--- config.mk ---
export PLATFORM = asap7
export DESIGN_NAME = bin2bcd_seq
export DESIGN_NICKNAME = d
export VERILOG_FILES = /design/src/rtl/bcd_pkg.sv /design/src/rtl/dabble_digit.sv /design/src/rtl/bin2bcd_seq.sv
export SDC_FILE = /design/constraint.sdc
export NUM_CORES = 1
export LEC_CHECK = 0
export BUFFER_PORTS_ARGS = -buffer_cell BUFx4_ASAP7_75t_R
export CAP_MARGIN = 20
export CORE_AREA = 0.8 0.8 8.8 9
export CORNER = WC
export CTS_BUF_LIST = BUFx8_ASAP7_75t_R
export DETAILED_ROUTE_END_ITERATION = 8
export DIE_AREA = 0 0 9.6 9.8
export GPL_TIMING_DRIVEN = 0
export PLACE_DENSITY = 0.8
export SYNTH_ARGS = -nofsm -noshare
export SYNTH_HDL_FRONTEND = slang
export SYNTH_HIERARCHICAL = 1
export SYNTH_MINIMUM_KEEP_SIZE = 0
export SYNTH_SLANG_ARGS = --single-unit
--- constraint.sdc ---
# times in ps, capacitances in fF
create_clock -name clk -period 824 [get_ports clk]
set_input_delay 82.4 -clock clk [delete_from_list [all_inputs] [get_ports clk]]
set_output_delay 82.4 -clock clk [all_outputs]
set_load 2 [all_outputs]
--- src/rtl/bcd_pkg.sv ---
// Shared types and helpers for the sequential binary-to-BCD converter.
// Holds the FSM state encoding and the minimum-digit width helper.
package bcd_pkg;

    typedef enum logic [1:0] {
        ST_IDLE  = 2'd0,
        ST_SHIFT = 2'd1,
        ST_DONE  = 2'd2
    } state_t;

    // Decimal digits needed to show 2^bin_w-1.
    // 30103/100000 approximates log10(2); bin_w*log10(2) is never an
    // integer, so floor()+1 equals the digit count.
    function automatic int min_digits(input int bin_w);
        return (bin_w * 30103) / 100000 + 1;
    endfunction

endpackage

--- src/rtl/dabble_digit.sv ---
// One double-dabble correction cell: adds 3 to a BCD digit that is >= 5.
// Ports: din (4-bit digit in), dout (4-bit corrected digit, no carry out).
module dabble_digit (
    input  logic [3:0] din,
    output logic [3:0] dout
);

    always_comb begin
        dout = din;
        if (din >= 4'd5)
            dout = din + 4'd3;
    end

endmodule

--- src/rtl/bin2bcd_seq.sv ---
// Sequential binary-to-BCD converter, one double-dabble step per clock.
// Ports: clk, reset (sync, active-high), start/ready handshake, bin in,
// done (1-cycle pulse), bcd (packed digits, digit 0 in bcd[3:0]).
module bin2bcd_seq
    import bcd_pkg::*;
#(
    parameter int BIN_W  = 8,
    parameter int DIGITS = 3
) (
    input  logic                clk,
    input  logic                reset,
    input  logic                start,
    input  logic [BIN_W-1:0]    bin,
    output logic                ready,
    output logic                done,
    output logic [4*DIGITS-1:0] bcd
);

    localparam int AW = 4 * DIGITS;
    localparam int CW = $clog2(BIN_W + 1);
    localparam logic [CW-1:0] LAST = CW'(BIN_W - 1);

    if (DIGITS < min_digits(BIN_W)) begin : g_width_err
        $error("bin2bcd_seq: DIGITS too small for BIN_W");
    end

    state_t              state;
    logic [CW-1:0]       cnt;
    logic [BIN_W-1:0]    sreg;
    logic [AW-1:0]       acc;
    logic [AW-1:0]       acc_adj;
    logic [AW+BIN_W-1:0] nxt;

    for (genvar d = 0; d < DIGITS; d++) begin : g_dig
        dabble_digit u_dig (
            .din  (acc[4*d +: 4]),
            .dout (acc_adj[4*d +: 4])
        );
    end

    // Correct digits first, then shift sreg MSB into acc bit 0.
    assign nxt = {acc_adj, sreg} << 1;

    always_ff @(posedge clk) begin
        if (reset) begin
            state <= ST_IDLE;
            ready <= 1'b1;
            done  <= 1'b0;
            bcd   <= '0;
            sreg  <= '0;
            acc   <= '0;
            cnt   <= '0;
        end else begin
            done <= 1'b0;
            case (state)
                ST_IDLE: begin
                    if (start) begin
                        sreg  <= bin;
                        acc   <= '0;
                        cnt   <= '0;
                        ready <= 1'b0;
                        state <= ST_SHIFT;
                    end
                end
                ST_SHIFT: begin
                    acc  <= nxt[AW+BIN_W-1:BIN_W];
                    sreg <= nxt[BIN_W-1:0];
                    cnt  <= cnt + CW'(1);
                    if (cnt == LAST)
                        state <= ST_DONE;
                end
                ST_DONE: begin
                    bcd   <= acc;
                    done  <= 1'b1;
                    ready <= 1'b1;
                    state <= ST_IDLE;
                end
                default: begin
                    ready <= 1'b1;
                    state <= ST_IDLE;
                end
            endcase
        end
    end

endmodule

--- asap7_excerpts/config.mk ---
# Excerpt of asap7/config.mk
# The design's config.mk overrides what is set with ?=.
export DONT_USE_CELLS          = *x1p*_ASAP7* *xp*_ASAP7*
export DONT_USE_CELLS          += SDF* ICG*
export MIN_ROUTING_LAYER       ?= M2
export MIN_CLK_ROUTING_LAYER   ?= M4
export MAX_ROUTING_LAYER       ?= M7
--- asap7_excerpts/tech.lef ---
# Excerpt of asap7/lef/asap7_tech_1x_201209.lef
LAYER M2
  TYPE ROUTING ;
  DIRECTION HORIZONTAL ;
  WIDTH 0.018 ;
  PITCH 0.045 0.036 ;
END M2
LAYER M3
  TYPE ROUTING ;
  DIRECTION VERTICAL ;
  PITCH 0.036 ;
  WIDTH 0.018 ;
END M3
LAYER M4
  TYPE ROUTING ;
  DIRECTION HORIZONTAL ;
  PITCH 0.048 ;
  WIDTH 0.024 ;
END M4
LAYER M5
  TYPE ROUTING ;
  DIRECTION VERTICAL ;
  PITCH 0.048 ;
  WIDTH 0.024 ;
END M5
LAYER M6
  TYPE ROUTING ;
  DIRECTION HORIZONTAL ;
  PITCH 0.064 ;
  WIDTH 0.032 ;
END M6
LAYER M7
  TYPE ROUTING ;
  DIRECTION VERTICAL ;
  PITCH 0.064 ;
  WIDTH 0.032 ;
  TYPE ROUTING ;
  DIRECTION VERTICAL ;
END M7
# Excerpt of asap7/lef/asap7sc7p5t_28_R_1x_220121a.lef
SITE asap7sc7p5t
  CLASS CORE ;
  SIZE 0.054 BY 0.270 ;
END asap7sc7p5t
--- asap7_excerpts/setRC.tcl ---
# Excerpt of asap7/setRC.tcl
# Resistance in kohm and capacitance in fF, per um of wire. Final timing uses extracted values instead.
set_layer_rc -layer M2 -resistance 4.62311E-02 -capacitance 1.84542E-01
set_layer_rc -layer M3 -resistance 3.63251E-02 -capacitance 1.53955E-01
set_layer_rc -layer M4 -resistance 2.03083E-02 -capacitance 1.89434E-01
set_layer_rc -layer M5 -resistance 1.93005E-02 -capacitance 1.71593E-01
set_layer_rc -layer M6 -resistance 1.18619E-02 -capacitance 1.76146E-01
set_layer_rc -layer M7 -resistance 1.25311E-02 -capacitance 1.47030E-01
set_wire_rc -signal -resistance 3.23151E-02 -capacitance 1.73323E-01
set_wire_rc -clock -resistance 5.13971E-02 -capacitance 1.44549E-01
--- asap7_excerpts/cells.lib ---
/* An excerpt, not the whole library; the values are those that the flow read. It holds, for a
   selection of cell families, the type with the most total area after synthesis of run 1. Some
   cells of the worst setup path after synthesis of run 1 are included. Delay tables are given for
   some arcs of that path. Of an arc's conditions, only those that set its delay on the path are
   kept. Units and nominal conditions, the same in each file, are given once. Everything else is
   left out. */
/* asap7/lib/NLDM/asap7sc7p5t_AO_RVT_SS_nldm_211120.lib.gz */
library (asap7sc7p5t_AO_RVT_SS_nldm_211120) {
  delay_model : table_lookup;
  capacitive_load_unit (1,ff);
  leakage_power_unit : "1pW";
  time_unit : "1ps";
  voltage_unit : "1V";
  nom_temperature : 100;
  nom_voltage : 0.63;
  operating_conditions (PVT_0P63V_100C) {
    process : 1;
    temperature : 100;
    voltage : 0.63;
  }
  cell (AOI221x1_ASAP7_75t_R) {
    area : 0.20412;
    leakage_power () {
      value : 1776.63;
    }
    pin (Y) {
      direction : output;
      function : "(!A1 * !B1 * !C) + (!A1 * !B2 * !C) + (!A2 * !B1 * !C) + (!A2 * !B2 * !C)";
    }
    pin (A1) {
      direction : input;
      capacitance : 0.820883;
    }
    pin (A2) {
      direction : input;
      capacitance : 0.775728;
    }
    pin (B1) {
      direction : input;
      capacitance : 0.822134;
    }
    pin (B2) {
      direction : input;
      capacitance : 0.782233;
    }
    pin (C) {
      direction : input;
      capacitance : 0.816621;
    }
  }
}
/* asap7/lib/NLDM/asap7sc7p5t_INVBUF_RVT_SS_nldm_220122.lib.gz */
library (asap7sc7p5t_INVBUF_RVT_SS_nldm_211120) {
  cell (BUFx6f_ASAP7_75t_R) {
    area : 0.1458;
    leakage_power () {
      value : 5657.71;
    }
    pin (Y) {
      direction : output;
      function : "A";
    }
    pin (A) {
      direction : input;
      capacitance : 1.11924;
    }
  }
  cell (INVx1_ASAP7_75t_R) {
    area : 0.04374;
    leakage_power () {
      value : 707.158;
    }
    pin (Y) {
      direction : output;
      function : "!A";
    }
    pin (A) {
      direction : input;
      capacitance : 0.578766;
    }
  }
}
/* asap7/lib/NLDM/asap7sc7p5t_OA_RVT_SS_nldm_211120.lib.gz */
library (asap7sc7p5t_OA_RVT_SS_nldm_211120) {
  lu_table_template (delay_template_7x7_x1) {
    variable_1 : input_net_transition;
    variable_2 : total_output_net_capacitance;
  }
  cell (OA211x2_ASAP7_75t_R) {
    area : 0.11664;
    leakage_power () {
      value : 2244.72;
    }
    pin (Y) {
      direction : output;
      function : "(A1 * B * C) + (A2 * B * C)";
      timing () {
        related_pin : "C";
        timing_sense : positive_unate;
        timing_type : combinational;
        when : "(A1 * A2 * B)";
        cell_fall (delay_template_7x7_x1) {
          index_1 ("5, 10, 20, 40, 80, 160, 320");
          index_2 ("1.44, 2.88, 5.76, 11.52, 23.04, 46.08, 92.16");
          values ( \
            "55.3076, 61.622, 71.4805, 87.7391, 116.997, 173.55, 285.534", \
            "56.8892, 63.1709, 73.0247, 89.2667, 118.586, 175.052, 287.016", \
            "60.2558, 66.5479, 76.3532, 92.6877, 122.004, 178.452, 290.452", \
            "67.6786, 73.9354, 83.786, 100.105, 129.462, 185.945, 297.911", \
            "82.7357, 88.9136, 98.7675, 115.105, 144.441, 200.895, 312.886", \
            "109.168, 115.834, 126.065, 142.508, 171.878, 228.248, 340.224", \
            "146.833, 154.321, 165.662, 183.218, 213.314, 269.73, 381.673" \
          );
        }
      }
    }
    pin (A1) {
      direction : input;
      capacitance : 0.452518;
    }
    pin (A2) {
      direction : input;
      capacitance : 0.481403;
    }
    pin (B) {
      direction : input;
      capacitance : 0.364942;
    }
    pin (C) {
      direction : input;
      capacitance : 0.375156;
    }
  }
}
/* asap7/lib/NLDM/asap7sc7p5t_SEQ_RVT_SS_nldm_220123.lib */
library (asap7sc7p5t_SEQ_RVT_SS_nldm_220123) {
  cell (DFFHQNx1_ASAP7_75t_R) {
    area : 0.2916;
    leakage_power () {
      value : 3148.24;
    }
    pin (QN) {
      direction : output;
      function : "IQN";
    }
    pin (CLK) {
      direction : input;
      capacitance : 0.446638;
    }
    pin (D) {
      direction : input;
      capacitance : 0.524726;
    }
    ff (IQN,IQNN) {
      clocked_on : "CLK";
      next_state : "!D";
    }
  }
}
/* asap7/lib/NLDM/asap7sc7p5t_SIMPLE_RVT_SS_nldm_211120.lib.gz */
library (asap7sc7p5t_SIMPLE_RVT_SS_nldm_211120) {
  lu_table_template (delay_template_7x7_x1) {
    variable_1 : input_net_transition;
    variable_2 : total_output_net_capacitance;
  }
  cell (OR3x1_ASAP7_75t_R) {
    area : 0.08748;
    pin (Y) {
      direction : output;
      function : "(A) + (B) + (C)";
      timing () {
        related_pin : "C";
        timing_sense : positive_unate;
        timing_type : combinational;
        cell_fall (delay_template_7x7_x1) {
          index_1 ("5, 10, 20, 40, 80, 160, 320");
          index_2 ("0.72, 1.44, 2.88, 5.76, 11.52, 23.04, 46.08");
          values ( \
            "43.1336, 48.6578, 57.6897, 73.1781, 101.795, 157.706, 269.092", \
            "44.2832, 49.8127, 58.8612, 74.3498, 102.966, 158.86, 270.26", \
            "46.2898, 51.8108, 60.8392, 76.32, 104.954, 160.882, 272.265", \
            "49.9615, 55.4759, 64.4735, 79.9924, 108.598, 164.506, 275.89", \
            "55.8616, 61.5917, 70.8082, 86.4769, 115.17, 171.063, 282.463", \
            "63.9555, 70.0792, 79.7669, 95.8531, 124.937, 181.136, 292.48", \
            "75.9836, 82.5547, 92.858, 109.67, 139.301, 195.703, 307.468" \
          );
        }
      }
    }
    pin (A) {
      direction : input;
      capacitance : 0.549179;
    }
    pin (B) {
      direction : input;
      capacitance : 0.510903;
    }
    pin (C) {
      direction : input;
      capacitance : 0.511424;
    }
  }
}
Cells and area after synthesis of run 1, for the excerpt's cell types
{ "synth_cells_by_type": {"columns": ["cell_type", "n", "area_um2"], "rows": [
  ["DFFHQNx1", 40, 11.664],
  ["OA211x2", 21, 2.449],
  ["BUFx6f", 10, 1.458],
  ["AOI221x1", 7, 1.429],
  ["INVx1", 32, 1.400],
  ["OR3x1", 2, 0.175],
  ["types not in the excerpt (26)", 124, 12.451],
  ["all cells", 236, 31.026]
]} }

Slew, load and delay along the worst setup path after synthesis of run 1
OpenSTA, ideal clock, no wires.
{ "synth_path_start": {"path_kind": "register -> register", "launch_clk_at_ps": 0.0} }
{ "synth_path_arcs": {"columns": ["cell_type", "arc", "edge_in_out", "in_slew_ps", "output_load_fF", "cell_delay_ps"], "rows": [
  ["DFFHQNx1", "CLK -> QN", "rise -> fall", 0.0, 4.10, 96.6],
  ["BUFx2", "A -> Y", "fall -> fall", 66.3, 5.27, 58.8],
  ["OR3x1", "C -> Y", "fall -> fall", 34.5, 0.37, 46.3],
  ["OA211x2", "C -> Y", "fall -> fall", 16.2, 1.92, 61.1],
  ["NOR2x2", "B -> Y", "fall -> rise", 27.0, 0.52, 14.7]
]} }
{ "synth_path_end": {"arrival_time_ps": 277.5, "t_required_ps": 794.4, "slack_ps": 516.9} }

==> metrics.csv, run 1 <==
stage,metric,value,unit
run_status,status,finished clean,
setup_path,slowest CP cell,DFFHQNx1,
pwr,VDD IR-drop max,0.934,mV
global_route,largest net degree at the start of global routing,12,
setup_path,nature of the critical path startpoint,register,
setup_path,CP max FO,7,
synth,Post-Synthesis Cells,234,
cells_and_area,Antenna Cells,0,
placed_design,RD Place Congestion,0.535,
route,DRT M2 WL,191,µm
global_route,total grt overflow,0,
min_path,hold crit path type,input port to register,
cells_and_area,Final Non-Filler Cells,326,
route,Vias,2009,
timing,WHS,68.8,ps
route,drt wl/cell,1.42,µm
placed_design,DP HPWL,339,µm
floorplan,core footprint,64.3,µm²
placed_design,Area after DPL,35.0,µm²
placed_design,input/output buffers,24,
route,Post-DRT Antenna Nets,0,
setup_path,Crit Path Class,register to register,
global_route,global-route wire length before repair,781,µm
pwr,PwrDens,2520,nW/µm²
floorplan,io pins,25,
route,"wirelength, routed",462,µm
floorplan,Die Height,9.80,µm
cts,H-tree levels,2,
cells_and_area,final core occ,56.2,%
synth,Synth Area per Inst,0.132,µm²
route,WL M4,28,µm
synth,Yosys Warn Count,35,
setup_path,Critical Path AT,385,ps
cts,clk buf depth,2,
timing,fmax,3140,MHz
floorplan,row cnt,30,
timing,Final TNS setup,0,ps
cts,number of buffers created by CTS,5,
global_route,vias in the first global route,1871,
setup_path,WP data required,890,ps
placed_design,Setup WS pre-CTS,497,ps
route,drc violations,0,
timing,Tmin final,319,ps
floorplan,Initial Util,47.9,%
cts,"Clk pin slew, worst setup/hold paths",23,ps
global_route,GRT Util Overall,6.47,%
timing,unrepaired setup endpoints after global routing,no,
cts,Clock Latency Late Sink,67,ps
cts,Sink Count,40,
pwr,LEAKAGE,564,nW
route,Avg Vias per Cell,6.16,
cts,root buf cell,BUFx8,
route,Pre-antenna DRT Iters,2,
cells_and_area,fillers,347,
timing,Setup-failing EPs final,0,
cells_and_area,nets,276,
floorplan,DIE AREA,94.1,µm²
floorplan,DIE WIDTH,9.60,µm
synth,Synth Net Count,245,
timing,fin. max-slew vios,0,
timing,relative slew slack,69.4,%
flow_run,Max-Cap Viols,0,
cells_and_area,Synth-to-Final Area Change,17.3,%
cts,total setup buffers inserted after CTS,0,
cts,CTS tree,done,
cells_and_area,layout cell share with drive strength beyond 1,45.5,%
synth,mapped cell area,30.8,µm²
route,Iter 0 DRT Violations,31,
timing,Fin. Hold Viols,0,
cts,# resized after CTS,0,
cts,hold buffers post-CTS,0,
timing,Final Cycle Share,38.7,%
setup_path,cells along the critical path,INVx1 > INVx2 > OA211x2 > AO21x2 > AO32x1 > BUFx3,
timing,Slew @ Worst Pin,98.0,ps
placed_design,dpl cells,318,
timing,Final Worst Setup Slack,505,ps
setup_path,Setup crit end kind,register,
timing,clk_skew,2.94,ps
setup_path,CP peak stage delay,74,ps
route,M3 routed WL,226,µm
cells_and_area,final instance area,36.1,µm²
pwr,Power Total,91.1,µW
-- routing by layer --
metal	part of all wire [%]	global-route usage, %	vias up
M1	-	-	841
M2	41	14.6	1081
M3	49	12.3	71
M4	6.1	1.75	16
M5	3.5	3.07	0
M6	0	0	0
M7	0	0	-
-- final timing paths --
kind	startpoint	endpoint	depth (start not counted)	slack, ps
max	acc[2]$_SDFFE_PP0P_	acc[3]$_SDFFE_PP0P_	6	505
min	bin[6]	sreg[6]$_SDFFE_PP0P_	3	69
max reg2reg	acc[2]$_SDFFE_PP0P_	acc[3]$_SDFFE_PP0P_	6	505
min reg2reg	sreg[5]$_SDFFE_PP0P_	sreg[5]$_SDFFE_PP0P_	1	89
-- critical path, delay by kind of cell, from the launching register on --
family / cells / cell delay (ps)
AO/OA/AOI/OAI: 3 / 143
buffers and inverters: 3 / 100
flip-flops: 1 / 74
-- layout by cell type (no fill, tap or decap) --
cell type,instances
NOR2x1,9
INVx1,34
BUFx12f,2
BUFx4f,1
AOI211x1,1
NAND2x2,1
AND4x1,1
OR4x1,3
AO21x2,3
INVx3,1
AO32x1,12
XOR2x2,2
NAND2x1,9
OAI21x1,5
OA21x2,13
OR2x2,2
AND3x1,1
AND3x2,1
DFFHQNx1,40
OA211x2,21
BUFx3,14
AOI21x1,4
NOR3x1,1
AOI221x1,7
INVx2,4
BUFx6f,10
OR3x1,2
BUFx8,6
BUFx4,24
BUFx2,13
AND3x4,1
INVx5,1
AO21x1,16
NOR2x2,1
-- sequential cells by signal, summed over array words and instances (netlist names) --
register and count:
acc 12, bcd 12, sreg 8, cnt 4
state 2, done 1, ready 1
-- power by group --
| part | internal [mW] | total, mW | switching, mW |
|---|---|---|---|
| sequential | 0.0467 | 0.0477 | 0.000899 |
| combinational | 0.00438 | 0.00931 | 0.00449 |
| clock | 0.0197 | 0.0341 | 0.0144 |
-- final cells by class --
class,instances,area [µm²],area share [%]
inverter,38,1.81,5.01
tap,60,1.75,4.84
clock inverter,2,0.0875,0.242
clock buffer,6,1.05,2.91
sequential,40,11.7,32.3
timing repair buffer,24,2.45,6.78
buffer,40,4.27,11.8
multi-input combinational,116,13.0,36.1
Power figures use the tool's default switching activity.
==> run 2: changes to the inputs <==
- PLACE_DENSITY: 0.8 -> 0.83
- clock period: 824 -> 262 ps (I/O delays scaled with it)
==> metrics.csv, run 2 (synthesized netlist as in run 1, its figures left out) <==
stage,metric,value,unit,change
cts,H-tree levels,2,,unchanged
placed_design,RD Place Congestion,0.525,,was 0.535
run_status,failing checks,negative setup slack,,
cells_and_area,Synth-to-Final Area Change,17.2,%,was 17.3%
setup_path,"Top cell by count, worst path",BUFx2,,
pwr,Power Total,282,µW,was 91.1 µW
cells_and_area,layout cell share with drive strength beyond 1,48.5,%,was 45.5%
route,Avg Vias per Cell,6.10,,was 6.16
floorplan,DIE WIDTH,9.60,µm,unchanged
timing,unrepaired setup endpoints after global routing,yes,,was no
route,drt wl/cell,1.48,µm,was 1.42 µm
setup_path,Crit Path Class,register to register,,unchanged
pwr,LEAKAGE,558,nW,was 564 nW
timing,relative slew slack,72.9,%,was 69.4%
timing,fmax,3270,MHz,was 3140 MHz
timing,clk_skew,3.36,ps,was 2.94 ps
setup_path,Setup crit end kind,register,,unchanged
cts,"Clk pin slew, worst setup/hold paths",23,ps,about the same
cells_and_area,nets,272,,was 276
cts,Clock Latency Late Sink,68,ps,was 67 ps
route,"wirelength, routed",478,µm,was 462 µm
route,Iter 0 DRT Violations,22,,was 31
setup_path,nature of the critical path startpoint,register,,unchanged
placed_design,input/output buffers,24,,unchanged
timing,fin. max-slew vios,0,,unchanged
route,drc violations,0,,unchanged
global_route,global-route wire length before repair,815,µm,was 781 µm
timing,Final Worst Setup Slack,-43.4,ps,was 505 ps
floorplan,io pins,25,,unchanged
floorplan,Die Height,9.80,µm,unchanged
pwr,VDD IR-drop max,2.38,mV,was 0.934 mV
setup_path,WP data required,328,ps,was 890 ps
timing,Fin. Hold Viols,0,,unchanged
timing,Final Cycle Share,117,%,was 38.7%
setup_path,slowest CP cell,DFFHQNx1,,unchanged
pwr,PwrDens,7820,nW/µm²,was 2520 nW/µm²
placed_design,DP HPWL,335,µm,was 339 µm
setup_path,cells along the critical path,INVx3 > OA21x2 > BUFx2 > OA211x2 > BUFx2,,was INVx1 > INVx2 > OA211x2 > AO21x2 > AO32x1 > BUFx3
global_route,total grt overflow,0,,unchanged
setup_path,Buf/Inv on CP,3,,unchanged
global_route,vias in the first global route,1873,,was 1871
route,Vias,1965,,was 2009
floorplan,Initial Util,47.9,%,unchanged
flow_run,Max-Cap Viols,0,,unchanged
setup_path,Critical Path AT,372,ps,was 385 ps
cts,CTS tree,done,,unchanged
cts,root buf cell,BUFx8,,unchanged
setup_path,CP peak stage delay,106,ps,was 74 ps
cts,hold buffers post-CTS,0,,unchanged
cells_and_area,final core occ,56.1,%,was 56.2%
setup_path,CP max FO,5,,was 7
timing,Setup-failing EPs final,37,,was 0
cells_and_area,"leading cell type in the layout, fill and taps excluded",DFFHQNx1,,unchanged
min_path,hold crit path type,input port to register,,unchanged
setup_path,largest delay contributor family on the critical path,flip-flops,,was compound AO/OA/AOI/OAI gates
timing,Tmin final,305,ps,was 319 ps
floorplan,core footprint,64.3,µm²,unchanged
run_status,status,"complete, but fails checks",,was finished clean
floorplan,row cnt,30,,unchanged
timing,Final TNS setup,-1069,ps,was 0 ps
cells_and_area,Regs by FF count,"acc x12, bcd x12, sreg x8",,unchanged
global_route,GRT Util Overall,6.66,%,was 6.47%
floorplan,DIE AREA,94.1,µm²,unchanged
cells_and_area,"commonest non-fill, non-tap cells in the layout","DFFHQNx1, INVx1, BUFx4, OA211x2, AO21x1",,unchanged
route,Post-DRT Antenna Nets,0,,unchanged
cts,Sink Count,40,,unchanged
global_route,largest net degree at the start of global routing,13,,was 12
cells_and_area,Antenna Cells,0,,unchanged
cts,clk buf depth,2,,unchanged
route,Pre-antenna DRT Iters,3,,was 2
timing,Slew @ Worst Pin,86.7,ps,was 98.0 ps
cts,number of buffers created by CTS,5,,unchanged
run 2: worst reg2reg max path: stages (launching register included):
cell	delay [ps]
DFFHQNx1	106
INVx3	34
OA21x2	49
BUFx2	34
OA211x2	52
BUFx2	30
run 2: what timing repair did:
item | in CTS | in global routing
setup endpoints to repair | 37 | 38
pin swaps | 7 | 10
cloned | 2 | 0
resized for setup | 7 | 3
setup buffers | 6 | 0
run 2: worst paths after layout:
check | from | endpoint | slack (ps) | cells past startpoint
setup / recovery | state[0]$_SDFFE_PP0P_ | state[0]$_SDFFE_PP0P_ | -43 | 5
hold / removal | bin[1] | sreg[1]$_SDFFE_PP0P_ | 13 | 3
setup reg to reg | state[0]$_SDFFE_PP0P_ | state[0]$_SDFFE_PP0P_ | -43 | 5
hold reg to reg | sreg[2]$_SDFFE_PP0P_ | sreg[2]$_SDFFE_PP0P_ | 89 | 1
run 2: final cells by class:
class / count / area, µm²
clock buffer: 5 / 0.875
sequential: 40 / 11.7
buffer: 28 / 3.46
clock inverter: 3 / 0.175
tap: 60 / 1.75
multi-input combinational: 116 / 13.0
timing repair buffer: 32 / 3.19
fill: 301 / 28.2
inverter: 38 / 1.94
run 2: report_power, final:
part           internal, mW  switching, mW  leakage (nW)  total [mW]
Combinational        0.0163         0.0149           435      0.0317
Clock                0.0533         0.0475          18.6       0.101
Sequential            0.147        0.00287           104       0.150
run 2: per-stage QoR:
stage / std cells / hold WS (ps) / setup WS, ps / area, µm²
finish: 322 / 13.1 / -43.4 / 36.1
global route: 322 / 13.6 / -50.9 / 36.1
CTS: 327 / 12.6 / -42.4 / 36.4
detailed placement: 318 / 86.6 / -59.3 / 35.2
global placement: 318 / 86.6 / -54.8 / 35.2
floorplan: 234 / 46.2 / -42.5 / 31.0
run 2: routing by layer:
metal  vias to the layer above  wire length [µm]  GRT usage, %
M2                        1069               204          14.9
M7                           -                 0             0
M5                           0                 9          1.91
M6                           0                 0             0
M1                         833                 -             -
M3                          53               238          13.2
M4                          10                25          2.51
==> run 3: changes to the inputs <==
- CORE_AREA: 0.8 0.8 8.8 9 -> 1 1 9 9.2
- DIE_AREA: 0 0 9.6 9.8 -> 0 0 10 10.2
- SLEW_MARGIN: default -> 20
==> metrics.csv, run 3 (synthesized netlist as in run 1, its figures left out) <==
stage,metric,value,unit,change
placed_design,input/output buffers,24,,unchanged
cts,root buf cell,BUFx8,,unchanged
route,drt wl/cell,1.60,µm,was 1.48 µm
pwr,LEAKAGE,554,nW,was 558 nW
cts,CTS tree,done,,unchanged
placed_design,Setup WS pre-CTS,-54.6,ps,was -59.3 ps
setup_path,WP data required,313,ps,was 328 ps
cells_and_area,layout cell share with drive strength beyond 1,50.6,%,was 48.5%
timing,Final Cycle Share,112,%,was 117%
timing,fin. max-slew vios,0,,unchanged
cts,number of buffers created by CTS,5,,unchanged
floorplan,Initial Util,47.9,%,unchanged
cells_and_area,"commonest non-fill, non-tap cells in the layout","DFFHQNx1, BUFx4, OA211x2, INVx1, INVx2",,"was DFFHQNx1, INVx1, BUFx4, OA211x2, AO21x1"
cts,Sink Count,40,,unchanged
run_status,failing checks,negative setup slack,,unchanged
timing,Slew @ Worst Pin,83.7,ps,was 86.7 ps
cells_and_area,Antenna Cells,0,,unchanged
timing,WHS,13.7,ps,was 13.1 ps
timing,Final Worst Setup Slack,-31.1,ps,was -43.4 ps
timing,Final TNS setup,-566,ps,was -1069 ps
global_route,total grt overflow,0,,unchanged
flow_run,Max-Cap Viols,0,,unchanged
global_route,global-route wire length before repair,827,µm,was 815 µm
route,drc violations,0,,unchanged
placed_design,RD Place Congestion,0.509,,was 0.525
timing,clk_skew,3.33,ps,was 3.36 ps
cells_and_area,Regs by FF count,"acc x12, bcd x12, sreg x8",,unchanged
route,M3 routed WL,267,µm,was 238 µm
cells_and_area,nets,273,,was 272
timing,Fin. Hold Viols,0,,unchanged
route,Avg Vias per Cell,6.34,,was 6.10
route,DRT M2 WL,196,µm,was 204 µm
floorplan,row cnt,30,,unchanged
setup_path,Setup crit end kind,register,,unchanged
min_path,hold crit path type,input port to register,,unchanged
pwr,PwrDens,8030,nW/µm²,was 7820 nW/µm²
route,"wirelength, routed",518,µm,was 478 µm
global_route,largest net degree at the start of global routing,12,,was 13
setup_path,CP max FO,5,,unchanged
cts,"Clk pin slew, worst setup/hold paths",23,ps,about the same
timing,unrepaired setup endpoints after global routing,yes,,unchanged
floorplan,io pins,25,,unchanged
timing,Tmin final,293,ps,was 305 ps
route,Iter 0 DRT Violations,47,,was 22
setup_path,Crit Path Class,register to register,,unchanged
cts,Clock Latency Late Sink,68,ps,about the same
route,Vias,2047,,was 1965
cells_and_area,Synth-to-Final Area Change,17.9,%,was 17.2%
route,Post-DRT Antenna Nets,0,,unchanged
cts,H-tree levels,2,,unchanged
floorplan,Die Height,10.2,µm,was 9.80 µm
setup_path,nature of the critical path startpoint,register,,unchanged
placed_design,DP HPWL,354,µm,was 335 µm
cells_and_area,final core occ,56.4,%,was 56.1%
timing,relative slew slack,73.8,%,was 72.9%
setup_path,Critical Path AT,344,ps,was 372 ps
cells_and_area,final instance area,36.3,µm²,was 36.1 µm²
floorplan,core footprint,64.3,µm²,unchanged
floorplan,DIE AREA,102,µm²,was 94.1 µm²
floorplan,DIE WIDTH,10,µm,was 9.60 µm
timing,fmax,3410,MHz,was 3270 MHz
timing,Setup-failing EPs final,35,,was 37
global_route,vias in the first global route,1935,,was 1873
cells_and_area,"leading cell type in the layout, fill and taps excluded",DFFHQNx1,,unchanged
global_route,GRT Util Overall,6.40,%,was 6.66%
route,Pre-antenna DRT Iters,3,,unchanged
placed_design,Area after DPL,35.2,µm²,unchanged
cts,clk buf depth,2,,unchanged
run_status,status,"complete, but fails checks",,unchanged
route,WL M4,44,µm,was 25 µm
pwr,VDD IR-drop max,3.55,mV,was 2.38 mV
[run 3: changes by cell type in the layout (fill, tap and decap cells not counted), moves of 2 or more]
cell,before,now
INVx2,14,18
BUFx3,9,16
BUFx2,10,7
BUFx6f,15,12
INVx3,2,0
INVx1,24,20
[run 3: worst paths after layout]
check / cells after the start / startpoint / end / slack, ps
max reg2reg: 6 / state[0]$_SDFFE_PP0P_ / cnt[1]$_SDFFE_PP0P_ / -31
max: 6 / state[0]$_SDFFE_PP0P_ / cnt[1]$_SDFFE_PP0P_ / -31
min reg2reg: 1 / sreg[5]$_SDFFE_PP0P_ / sreg[5]$_SDFFE_PP0P_ / 91
min: 3 / bin[1] / sreg[1]$_SDFFE_PP0P_ / 14
[run 3: worst max-delay path: stages (launching register included)]
cell	delay, ps
DFFHQNx1	82
BUFx3	35
INVx4	15
OA21x2	44
BUFx6f	31
OA211x2	53
NOR2x2	15
[run 3: routing by layer]
| metal | track usage, % | vias up | part of all wire (%) |
|---|---|---|---|
| M7 | 0 | - | 0 |
| M6 | 0 | 0 | 0 |
| M5 | 1.54 | 0 | 2.1 |
| M4 | 2.92 | 12 | 8.5 |
| M3 | 14.2 | 100 | 52 |
| M2 | 12.2 | 1100 | 38 |
| M1 | - | 835 | - |
[run 3: metrics by stage]
stage               total power [mW]  std cells
floorplan                      0.177        234
global placement               0.183        318
detailed placement             0.184        318
CTS                            0.291        328
global route                   0.298        323
finish                         0.291        323
[run 3: power breakdown]
| group | internal [mW] | total, mW | switching, mW |
|---|---|---|---|
| registers | 0.147 | 0.150 | 0.00268 |
| clock network | 0.0619 | 0.108 | 0.0463 |
| logic | 0.0172 | 0.0335 | 0.0159 |
| total | 0.226 | 0.291 | 0.0649 |
[run 3: cell type report]
type                            count  area (µm²)
Fill cell                         322        28.0
Sequential cell                    40        11.7
Clock inverter                      2      0.0875
Tap cell                           60        1.75
Multi-Input combinational cell    116        13.1
Inverter                           38        2.04
Timing Repair Buffer               38        3.79
Buffer                             23        2.81
Clock buffer                        6        1.05
[run 3: timing repair]
| item | in CTS | in global routing |
|---|---|---|
| gates resized for setup | 17 | 5 |
| setup buffers | 7 | 2 |
| cloned | 3 | 2 |
| endpoints found under the setup margin | 37 | 35 |
| pin swaps | 7 | 10 |
| hold buffers | 0 | 0 |
| endpoints found under the hold margin | 0 | 0 |
